--- config.mk ---
export PLATFORM = ihp-sg13g2
export DESIGN_NAME = te_ack_collector
export DESIGN_NICKNAME = d
export VERILOG_FILES = /design/src/rtl/te_ack_collector.sv
export SDC_FILE = /design/constraint.sdc
export NUM_CORES = 1
export LEC_CHECK = 0
export BUFFER_PORTS_ARGS = -buffer_cell sg13g2_buf_1
export CAP_MARGIN = 20
export CORE_MARGIN = 25
export CORE_UTILIZATION = 45
export DETAILED_ROUTE_END_ITERATION = 7
export PLACE_DENSITY = 0.69
export SETUP_SLACK_MARGIN = 0.02
export SLEW_MARGIN = 40
export SYNTH_ARGS = -nofsm -noshare
export SYNTH_HDL_FRONTEND = slang
export SYNTH_SLANG_ARGS = --single-unit
export TNS_END_PERCENT = 50
--- constraint.sdc ---
create_clock -name ck -period 1.9 [get_ports ck]
set_clock_uncertainty 0.05 [all_clocks]
set_input_delay 0.19 -clock ck [delete_from_list [all_inputs] [get_ports ck]]
set_output_delay 0.19 -clock ck [all_outputs]
set_load 0.005 [all_outputs]
--- src/rtl/te_ack_collector.sv ---
// Return-path ack collector: issues radioReq to the sink domains and gathers
// four-phase acks, treating isolated sinks as already done.
module te_ack_collector #(
   parameter int NUM_SINK       = 2,
   parameter int TIMEOUT_CYCLES = 64,
   parameter int CNT_W          = 7
) (
   input  logic                ck,
   input  logic                arst,
   input  logic                pllSettled,
   input  logic                clrErr,
   input  logic [NUM_SINK-1:0] isolate,
   input  logic [NUM_SINK-1:0] sinkAck,
   output logic                radioReq,
   output logic                allAcked,
   output logic                timeoutErr,
   output logic [NUM_SINK-1:0] ackMask,
   output logic                busy
);

   typedef enum logic [2:0] {
      IDLE, REQ, WAIT, DONE, DRAIN, ERR
   } state_t;

   state_t              state;
   logic [CNT_W-1:0]    count;
   logic                pllPrev;
   logic                rise;
   logic [NUM_SINK-1:0] maskNext;
   logic                maskFull;
   logic                timeUp;
   logic                drained;

   assign rise     = pllSettled & ~pllPrev;
   assign maskNext = ackMask | sinkAck | isolate;
   assign maskFull = &maskNext;
   assign timeUp   = (count == CNT_W'(TIMEOUT_CYCLES - 1));
   // isolated sinks may hold a stale ack forever; never wait on them
   assign drained  = ((sinkAck & ~isolate) == '0);

   always_ff @(posedge ck or posedge arst) begin
      if (arst) begin
         state      <= IDLE;
         count      <= '0;
         pllPrev    <= 1'b0;
         radioReq   <= 1'b0;
         allAcked   <= 1'b0;
         timeoutErr <= 1'b0;
         ackMask    <= '0;
         busy       <= 1'b0;
      end else begin
         pllPrev  <= pllSettled;
         allAcked <= 1'b0;
         if (clrErr) timeoutErr <= 1'b0;
         unique case (state)
            IDLE: begin
               radioReq <= 1'b0;
               ackMask  <= '0;
               if (rise) begin
                  state <= REQ;
                  busy  <= 1'b1;
               end
            end
            REQ: begin
               radioReq <= 1'b1;
               count    <= '0;
               ackMask  <= sinkAck | isolate;
               state    <= WAIT;
            end
            WAIT: begin
               radioReq <= 1'b1;
               ackMask  <= maskNext;
               // completion beats timeout when both land together
               if (maskFull) state <= DONE;
               else if (timeUp) state <= ERR;
               else count <= count + 1'b1;
            end
            DONE: begin
               allAcked <= 1'b1;
               radioReq <= 1'b0;
               state    <= DRAIN;
            end
            ERR: begin
               timeoutErr <= 1'b1;
               radioReq   <= 1'b0;
               state      <= DRAIN;
            end
            DRAIN: begin
               radioReq <= 1'b0;
               if (drained) begin
                  state   <= IDLE;
                  ackMask <= '0;
                  busy    <= 1'b0;
               end
            end
            default: begin
               state <= IDLE;
               busy  <= 1'b0;
            end
         endcase
      end
   end

endmodule
==> results of run 1 <==
==> routing by layer <==
layer | GRT usage, % | wire (um) | up-vias
Metal1 | - | - | 468
Metal2 | 9.715 | 1742 | 391
Metal3 | 5.752 | 1339 | 9
Metal4 | 0 | 75 | 0
Metal5 | 0 | 0 | -
==> cells by family after synthesis <==
family	count (synthesis)	share of synthesized area, %
AOI/OAI and AO/OA	30	17.20
DFF	17	47.03
muxes	1	1.025
buffers and inverters	14	5.124
and+or+nand+nor	55	28.79
xor gates and xnor gates	1	0.8198
==> registers in the layout, summed over array words and instances, names as in the netlist <==
register	flops
state	3
pllPrev	1
timeoutErr	1
count	7
allAcked	1
radioReq	1
busy	1
ackMask	2
==> area by class of cell <==
class | count | share of cell area [%]
clock buffer | 5 | 2.334
clock inverter | 3 | 0.8403
inverter | 10 | 2.801
multi-input combinational | 87 | 43.60
sequential | 17 | 42.86
timing repair buffer | 20 | 7.563
==> cells in the mapped netlist, drive strengths merged <==
cell	instances
and3	1
a21oi	9
nor4	2
xnor2	1
nand3	4
a21o	3
nand2	7
nand4	1
nand2b	4
inv	10
nor2	12
dfrbpq	17
a221oi	2
nor3	2
nor2b	6
or3	5
mux2	1
or2	3
o21ai	10
a22oi	6
and2	4
buf	4
nand3b	4
==> cell usage in the layout (no fill, tap or decap), drive strengths merged, types with 4 or more instances in the layout <==
master / n
a22oi: 6
nand2: 7
nand3b: 4
or3: 5
nor2b: 6
and2: 4
o21ai: 10
nand3: 4
inv: 13
buf: 25
dfrbpq: 17
nand2b: 4
a21oi: 9
nor2: 12
==> worst max path at each step <==
stage,endpoint,slack [ns]
6_report,count[2],0.59
5_1_grt,count[4],0.50
4_1_cts,count[4],0.61
3_5_place_dp,count[2],0.62
3_3_place_gp,count[2],0.66
2_1_floorplan,count[5],0.90
==> critical path: cells and delay by family (launching register included) <==
kind	cells	cell delay, ns
and+or+nand+nor	2	0.28
buffers and inverters	2	0.33
DFF	1	0.26
AOI/OAI and AO/OA	2	0.28
==> power by group <==
part	switching (mW)	internal (mW)
Combinational	0.189	0.160
Sequential	0.0710	0.626
Clock	0.0802	0.0569
==> flow_metrics.py, run 1 <==
metrics = {
    "status": {
        "status": "completed",
    },
    "global_route": {
        "grt_max_degree": 9,
        "grt_usage_pct": 3.747,
        "antenna_found_initial": 0,
        "grt_pass1_wl_um": 5148,
        "grt_pass1_vias": 889,
        "grt-ovfl-total": 0,
    },
    "route": {
        "viasPerCell": 6.113,
        "drtIter0Drc": 92,
        "wl_per_cell_um": 22.24,
        "wl_um": 3158,
        "final_antenna_net_count": 0,
        "vias": 868,
        "drc": 0,
        "drt-pass1-iter-count": 4,
    },
    "floorplanning": {
        "fp.dieW_um": 112.7,
        "die_h_um": 112.7,
        "ioPinCount": 14,
        "dieArea_sq_um": 12710,
        "initial_core_util_pct": 47.29,
        "tap-cell-count": 0,
        "core_sq_um": 3745,
        "rows": 16,
    },
    "cts": {
        "ctsHoldBuffers": 0,
        "cts_num_sinks": 17,
        "root_buffer": "buf_2",
        "post-cts-setup-buffers": 0,
        "numCtsBuffers": 5,
        "clk_path_buf_depth": 2,
        "htree_levels": 2,
        "clock_latency_ns": 0.19,
        "clk_pin_slew_worst_paths_ns": 0.06,
        "cts_tree": "built",
        "cts_resized": 0,
    },
    "synthesis": {
        "syn_area_sq_um": 1771,
        "ys_seq_elements": 17,
        "synth.top_cells.by_area": "dfrbpq_1 (47%), o21ai_1 (5.1%), a21oi_1 (4.6%)",
        "yosysTopAreaCellShare_pct": 47.03,
        "synthCells": 118,
        "synth_cell_types": 25,
        "yosysWarnings": 1,
        "syn_nets": 126,
        "seq_area_frac_synth_pct": 47.03,
        "syn_area_per_cell_sq_um": 15.01,
        "yosysTopAreaCell": "dfrbpq_1",
    },
    "final_layout": {
        "layoutNonFillerInstCount": 142,
        "layout.area.seq_sq_um": 832.8,
        "design_area_sq_um": 1943,
        "fin_util_pct": 51.89,
        "drive_above_1_share_pct": 4.930,
        "fillCellCount": 223,
        "syn_to_final_growth_pct": 9.733,
        "final_nets": 149,
        "multi_input_area_sq_um": 847.3,
        "diodes": 0,
    },
    "worst_setup_path": {
        "worstSetupStartpointType": "register",
        "critPathArrivalTime_ns": 1.33,
        "reg2reg_to": "count[2]",
        "r2r_cells": 6,
        "endpoint_kind": "register",
        "ff2ff_setup_slack_ns": 0.59,
        "critPathKind": "reg2reg",
        "worstPathCellList": "buf_2, nor2b_1, a22oi_1, buf_1, or3_1, a21o_1",
        "crit_path_top_delay_cell": "dfrbpq_1",
        "slowest_delay_ns": 0.26,
        "crit_start": "state[1]",
        "rr_startpoint": "state[1]",
        "crit_required_ns": 1.93,
        "path_max_fanout": 8,
    },
    "hold_path": {
        "holdCritStartpoint": "pllSettled",
        "hold_path_depth": 1,
        "whs_endpoint": "pllPrev",
        "hp-class": "in2reg",
    },
    "sta": {
        "rsz0062_at_grt": "false",
        "max_slew_margin_pct": 89.55,
        "setup_slack_ns": 0.5934,
        "hold_viol_final": 0,
        "drv_fanout": 0,
        "worst_slew_pin_slew_ns": 0.2620,
        "finalMaxSlewViolations": 0,
        "final.period_utilization_pct": 68.77,
        "setup_viol": 0,
        "holdWs_ns": 0.04503,
        "tns_ns": 0,
        "layout_min_cycle_time_ns": 1.307,
        "fmax_ghz": 0.7654,
    },
    "pwr": {
        "vdd_drop_max_mv": 4.666,
        "total_power_mw": 1.184,
        "pwr_density_cell_nw_per_um2": 609.2,
        "p_leak_nw": 118.9,
    },
    "flow_run": {
        "drv_cap": 0,
    },
    "place": {
        "postPlaceCellArea_sq_um": 1882,
        "port_buffers": 13,
        "place.gp.congestion": 0.4863,
        "dp_hpwl_um": 2371,
        "dpl.cell_count": 134,
        "pre_cts_ws_ns": 0.6164,
    },
}
No activity file was read; power rests on OpenSTA's default activity.
==> inputs of run 2 (changes only) <==
--- a/config.mk
+++ b/config.mk
@@ -10,7 +10,7 @@
 export CORE_MARGIN = 25
 export CORE_UTILIZATION = 45
 export DETAILED_ROUTE_END_ITERATION = 7
-export PLACE_DENSITY = 0.69
+export PLACE_DENSITY = 0.71
 export SETUP_SLACK_MARGIN = 0.02
 export SLEW_MARGIN = 40
 export SYNTH_ARGS = -nofsm -noshare
==> constraint.sdc (replaced) <==
create_clock -name ck -period 1.16 [get_ports ck]
set_clock_uncertainty 0.05 [all_clocks]
set_input_delay 0.116 -clock ck [delete_from_list [all_inputs] [get_ports ck]]
set_output_delay 0.116 -clock ck [all_outputs]
set_load 0.005 [all_outputs]
==> run 2 against run 1 <==
Against the previous run: design area increased by 6.3%; via count increased by 6.3%; non-clock buffer count increased by 13; maximum frequency increased by 22%; worst setup slack got worse by 0.50 ns; clock power increased by 67%; critical path type unchanged; largest power group unchanged.
==> flow_metrics.py, run 2 (same netlist as run 1, synthesis figures left out) <==
metrics = {
    "status": {
        "status": "completed",
    },
    "route": {
        "wl_metal4_um": 89,
        "wl_um": 3495,
        "final_antenna_net_count": 0,
        "vias": 923,
        "drtIter0Drc": 82,
        "viasPerCell": 5.955,
        "dr_wl_metal3_um": 1334,
        "wl_metal2_um": 2071,
        "drt-pass1-iter-count": 4,
        "drc": 0,
        "wl_per_cell_um": 22.55,
    },
    "sta": {
        "hold_viol_final": 0,
        "max_slew_margin_pct": 90.59,
        "fmax_ghz": 0.9349,
        "drv_fanout": 0,
        "layout_min_cycle_time_ns": 1.070,
        "finalMaxSlewViolations": 0,
        "setup_viol": 0,
        "worst_slew_pin_slew_ns": 0.2359,
        "tns_ns": 0,
        "rsz0062_at_grt": "false",
        "final.period_utilization_pct": 92.21,
    },
    "hold_path": {
        "hp-class": "in2reg",
    },
    "place": {
        "port_buffers": 13,
        "postPlaceCellArea_sq_um": 1923,
        "dp_hpwl_um": 2697,
        "place.gp.congestion": 0.4681,
    },
    "global_route": {
        "grt_pass1_vias": 954,
        "grt_usage_pct": 4.084,
        "grt-ovfl-total": 0,
        "grt_max_degree": 9,
        "grt_pass1_wl_um": 5659,
        "antenna_found_initial": 0,
    },
    "floorplanning": {
        "dieArea_sq_um": 12710,
        "fp.dieW_um": 112.7,
        "ioPinCount": 14,
        "die_h_um": 112.7,
        "initial_core_util_pct": 47.29,
        "rows": 16,
        "tap-cell-count": 0,
        "core_sq_um": 3745,
    },
    "final_layout": {
        "syn_to_final_growth_pct": 16.60,
        "layout_commonest_cell": "buf_1",
        "design_area_sq_um": 2065,
        "final_nets": 162,
        "drive_above_1_share_pct": 5.806,
        "largest_reg_flops": 7,
        "reg_top3": "count: 7 flops, state: 3 flops, ackMask: 2 flops",
        "diodes": 0,
        "top_register": "count",
        "fillCellCount": 222,
        "layout_common_cells": "buf_1 (30), dfrbpq_1 (17), inv_1 (13)",
    },
    "cts": {
        "root_buffer": "buf_2",
        "clk_path_buf_depth": 2,
        "htree_levels": 2,
        "cts_tree": "built",
        "clk_pin_slew_worst_paths_ns": 0.06,
        "numCtsBuffers": 5,
        "cts_num_sinks": 17,
        "clock_latency_ns": 0.19,
    },
    "pwr": {
        "switchingPower_uw": 587.7,
        "pwr_density_cell_nw_per_um2": 969.2,
        "total_power_mw": 2.001,
        "combPwrFrac_pct": 32.9,
        "vdd_drop_max_mv": 8.282,
        "pwr-share-clk_pct": 11.5,
        "seq_power_share_pct": 55.6,
        "p_leak_nw": 110.6,
        "p_int_mw": 1.414,
        "p_sw_share_pct": 29.36,
    },
    "worst_setup_path": {
        "endpoint_kind": "register",
        "critPathArrivalTime_ns": 1.07,
        "critPathKind": "reg2reg",
        "path_max_fanout": 6,
        "crit_required_ns": 1.16,
        "worstSetupStartpointType": "register",
    },
    "flow_run": {
        "drv_cap": 0,
    },
}
## run 2: cell count changes in the layout (fill, tap and decap cells not counted)
cell,previous run,this run
buf_1,19,30
buf_4,0,1
dlygate4sd3_1,0,1
nor4_1,2,1
nor4_2,0,1
## run 2: power groups by stage
stage	sequential, mW	clock (mW)	combinational [mW]
final	1.11	0.229	0.659
after floorplan	1.11	0	0.439
after global placement	1.12	0	0.620
after detailed placement	1.13	0	0.639
after CTS	1.11	0.238	0.647
after global routing	1.13	0.266	0.746
## run 2: cell type report
cell class,count,area [sq um],area share [%]
Sequential cell,17,832.8,40.33
Clock buffer,5,45.36,2.197
Clock inverter,3,16.33,0.7909
Multi-Input combinational cell,87,858.2,41.56
Timing Repair Buffer,33,257.6,12.48
Inverter,10,54.43,2.636
## run 2: worst max-delay path, cell delays in order (launching register included)
cell,delay (ns)
dfrbpq_1,0.24
nand4_1,0.10
buf_2,0.12
or3_1,0.19
or2_1,0.12
a221oi_1,0.12
## run 2: layer usage
metal / part of all wire (%) / vias up / track usage [%]
Metal5: 0 / - / 0
Metal4: 2.5 / 0 / 0.07590
Metal3: 38 / 17 / 5.752
Metal2: 59 / 409 / 11.20
Metal1: - / 497 / -
## run 2: worst paths after layout
| path | start | cells after the start | end | slack [ns] |
|---|---|---|---|---|
| max | count[2] | 5 | count[5] | 0.09 |
| min | clrErr | 4 | timeoutErr | 0.10 |
| max reg2reg | count[2] | 5 | count[5] | 0.09 |
| min reg2reg | count[6] | 2 | count[6] | 0.26 |
| max in group asynchronous | arst | 3 | count[6] | 0.61 |
| min in group asynchronous | arst | 2 | busy | 0.14 |
## run 2: metrics by stage
step           worst slack [ns]  util (%)  hold WS (ns)  std cells
2_1_floorplan            0.1624         -       0.09823        118
3_3_place_gp             0.1236     51.36        0.1592        140
3_5_place_dp            0.06599     51.36        0.1619        140
4_1_cts                 0.04771     53.44       0.09750        149
5_1_grt                0.009676     55.14        0.1013        155
6_report                0.09038     55.14        0.1003        155
## run 2: what timing repair did
action,in CTS,in global routing
endpoints found under the hold margin,1,0
setup buffers,0,6
hold buffers,1,0
setup endpoints to repair,0,8
gates resized for setup,0,1
==> inputs of run 3 (changes only) <==
--- a/config.mk
+++ b/config.mk
@@ -9,9 +9,10 @@
 export CAP_MARGIN = 20
 export CORE_MARGIN = 25
 export CORE_UTILIZATION = 45
+export CTS_BUF_LIST = sg13g2_buf_4 sg13g2_buf_8
 export DETAILED_ROUTE_END_ITERATION = 7
 export PLACE_DENSITY = 0.71
-export SETUP_SLACK_MARGIN = 0.02
+export SETUP_SLACK_MARGIN = 0.3
 export SLEW_MARGIN = 40
 export SYNTH_ARGS = -nofsm -noshare
 export SYNTH_HDL_FRONTEND = slang
==> run 3 against run 2 <==
Against the previous run: worst setup slack better by 0.060 ns; global-route usage is 0.082 points higher; register-to-register slack better by 0.06 ns; first-iteration DRC count is 8.5% higher; count of clock-buffer cells in the layout stayed put; critical path type unchanged; critical endpoint unchanged; largest cell class unchanged.
==> flow_metrics.py, run 3 (same netlist as run 1, synthesis figures left out) <==
metrics = {
    "status": {
        "status": "completed",
    },
    "floorplanning": {
        "ioPinCount": 14,
        "core_sq_um": 3745,
        "dieArea_sq_um": 12710,
        "fp.dieW_um": 112.7,
        "initial_core_util_pct": 47.29,
        "tap-cell-count": 0,
        "die_h_um": 112.7,
        "rows": 16,
    },
    "global_route": {
        "grt_pass1_wl_um": 5760,
        "grt_pass1_vias": 937,
        "grt_max_degree": 9,
        "grt-ovfl-total": 0,
        "antenna_found_initial": 0,
        "grt_usage_pct": 4.166,
    },
    "sta": {
        "layout_min_cycle_time_ns": 1.009,
        "worst_slew_pin_slew_ns": 0.2054,
        "rsz0062_at_grt": "true",
        "fmax_ghz": 0.9908,
        "final.period_utilization_pct": 87.01,
        "max_slew_margin_pct": 91.81,
        "tns_ns": 0,
        "hold_viol_final": 0,
        "drv_fanout": 0,
        "finalMaxSlewViolations": 0,
        "setup_viol": 0,
    },
    "cts": {
        "clk_path_buf_depth": 2,
        "cts_tree": "built",
        "htree_levels": 2,
        "root_buffer": "buf_4",
        "cts_num_sinks": 17,
        "clock_latency_ns": 0.18,
        "numCtsBuffers": 5,
        "clk_pin_slew_worst_paths_ns": 0.04,
    },
    "route": {
        "wl_per_cell_um": 21.94,
        "dr_wl_metal3_um": 1411,
        "drtIter0Drc": 89,
        "drt-pass1-iter-count": 4,
        "wl_um": 3489,
        "drc": 0,
        "wl_metal2_um": 1778,
        "viasPerCell": 6.151,
        "vias": 978,
        "wl_metal4_um": 299,
        "final_antenna_net_count": 0,
    },
    "worst_setup_path": {
        "rr_startpoint": "count[1]",
        "crit_buf_inv": 1,
        "critPathArrivalTime_ns": 1.01,
        "ff2ff_setup_slack_ns": 0.15,
        "worstSetupStartpointType": "register",
        "reg2reg_to": "count[5]",
        "crit_path_top_delay_cell": "dfrbpq_2",
        "critPathKind": "reg2reg",
        "crit_required_ns": 1.16,
        "r2r_cells": 5,
        "endpoint_kind": "register",
        "worstPathCellList": "nand4_1, buf_1, or3_1, or2_1, a221oi_1",
        "cp_top_family": "simple AND/OR/NAND/NOR gates",
        "slowest_delay_ns": 0.19,
        "path_max_fanout": 3,
    },
    "flow_run": {
        "drv_cap": 0,
    },
    "hold_path": {
        "holdCritStartpoint": "clrErr",
        "hp-class": "in2reg",
        "whs_endpoint": "timeoutErr",
        "hold_path_depth": 4,
    },
    "final_layout": {
        "syn_to_final_growth_pct": 21.41,
        "reg_top3": "count: 7 flops, state: 3 flops, ackMask: 2 flops",
        "top_register": "count",
        "layout_common_cells": "buf_1 (32), inv_1 (13), nor2_1 (10), o21ai_1 (10)",
        "fillCellCount": 210,
        "final_nets": 166,
        "drive_above_1_share_pct": 13.21,
        "largest_reg_flops": 7,
        "fin_util_pct": 57.41,
        "diodes": 0,
        "layout_commonest_cell": "buf_1",
    },
    "place": {
        "dp_hpwl_um": 2465,
        "place.gp.congestion": 0.4950,
        "port_buffers": 13,
    },
    "pwr": {
        "combPwrFrac_pct": 32.2,
        "p_int_mw": 1.529,
        "total_power_mw": 2.136,
        "switchingPower_uw": 606.2,
        "p_leak_nw": 110.0,
        "seq_power_share_pct": 53.5,
        "vdd_drop_max_mv": 6.666,
        "pwr-share-clk_pct": 14.3,
        "p_sw_share_pct": 28.38,
        "pwr_density_cell_nw_per_um2": 993.3,
    },
}
==> run 3: cell types whose count changed in the layout (fill, tap and decap cells not counted), sizes merged <==
| cell | previous run | this run |
|---|---|---|
| buf | 37 | 41 |
==> run 3: metal layers <==
metal	GRT usage (%)	vias up	part of all wire, %
Metal5	0	-	0
Metal4	0.3036	0	8.6
Metal3	5.982	55	40
Metal2	11.04	419	51
Metal1	-	504	-
==> run 3: what timing repair did <==
| item | 4_1_cts | 5_1_grt |
|---|---|---|
| hold buffers | 1 | 0 |
| setup buffers | 11 | 2 |
| gates resized for setup | 10 | 2 |
| setup endpoints to repair | 14 | 15 |
| endpoints found under the hold margin | 1 | 0 |
| pin swaps | 8 | 4 |
==> run 3: how the worst max path moves through the flow <==
stage | cells past startpoint | to | from
floorplan | 4 | count[5] | count[2]
global placement | 5 | count[1] | ackMask[0]
detailed placement | 5 | count[1] | ackMask[0]
CTS | 5 | count[1] | state[1]
global route | 5 | count[1] | state[1]
finish | 5 | count[5] | count[1]
==> run 3: final cells by class <==
type / instances / area (sq um) / area share, %
Timing Repair Buffer: 37 / 304.8 / 14.18
Sequential cell: 17 / 849.1 / 39.49
Clock buffer: 5 / 72.58 / 3.376
Inverter: 10 / 54.43 / 2.532
Clock inverter: 3 / 16.33 / 0.7595
Multi-Input combinational cell: 87 / 852.8 / 39.66
==> run 3: stage by stage <==
step / hold slack (ns) / area (sq um) / cells / setup slack [ns]
6_report: 0.1091 / 2150 / 159 / 0.1507
2_1_floorplan: 0.09823 / 1774 / 118 / 0.1849
3_3_place_gp: 0.1609 / 1923 / 137 / 0.1215
3_5_place_dp: 0.1666 / 1923 / 137 / 0.1091
5_1_grt: 0.1170 / 2150 / 159 / 0.08941
4_1_cts: 0.1077 / 2128 / 157 / 0.1831
==> run 3: power groups by stage <==
stage / Clock, mW / Combinational, mW / Sequential [mW]
floorplan: 0 / 0.440 / 1.12
global placement: 0 / 0.592 / 1.15
detailed placement: 0 / 0.599 / 1.15
CTS: 0.320 / 0.670 / 1.14
global route: 0.345 / 0.779 / 1.16
finish: 0.306 / 0.688 / 1.14
==> run 3: worst register-to-register path, stage by stage (launching register included) <==
cell and delay [ns]:
dfrbpq_2 0.19, nand4_1 0.14, buf_1 0.11, or3_1 0.16, or2_1 0.11, a221oi_1 0.11
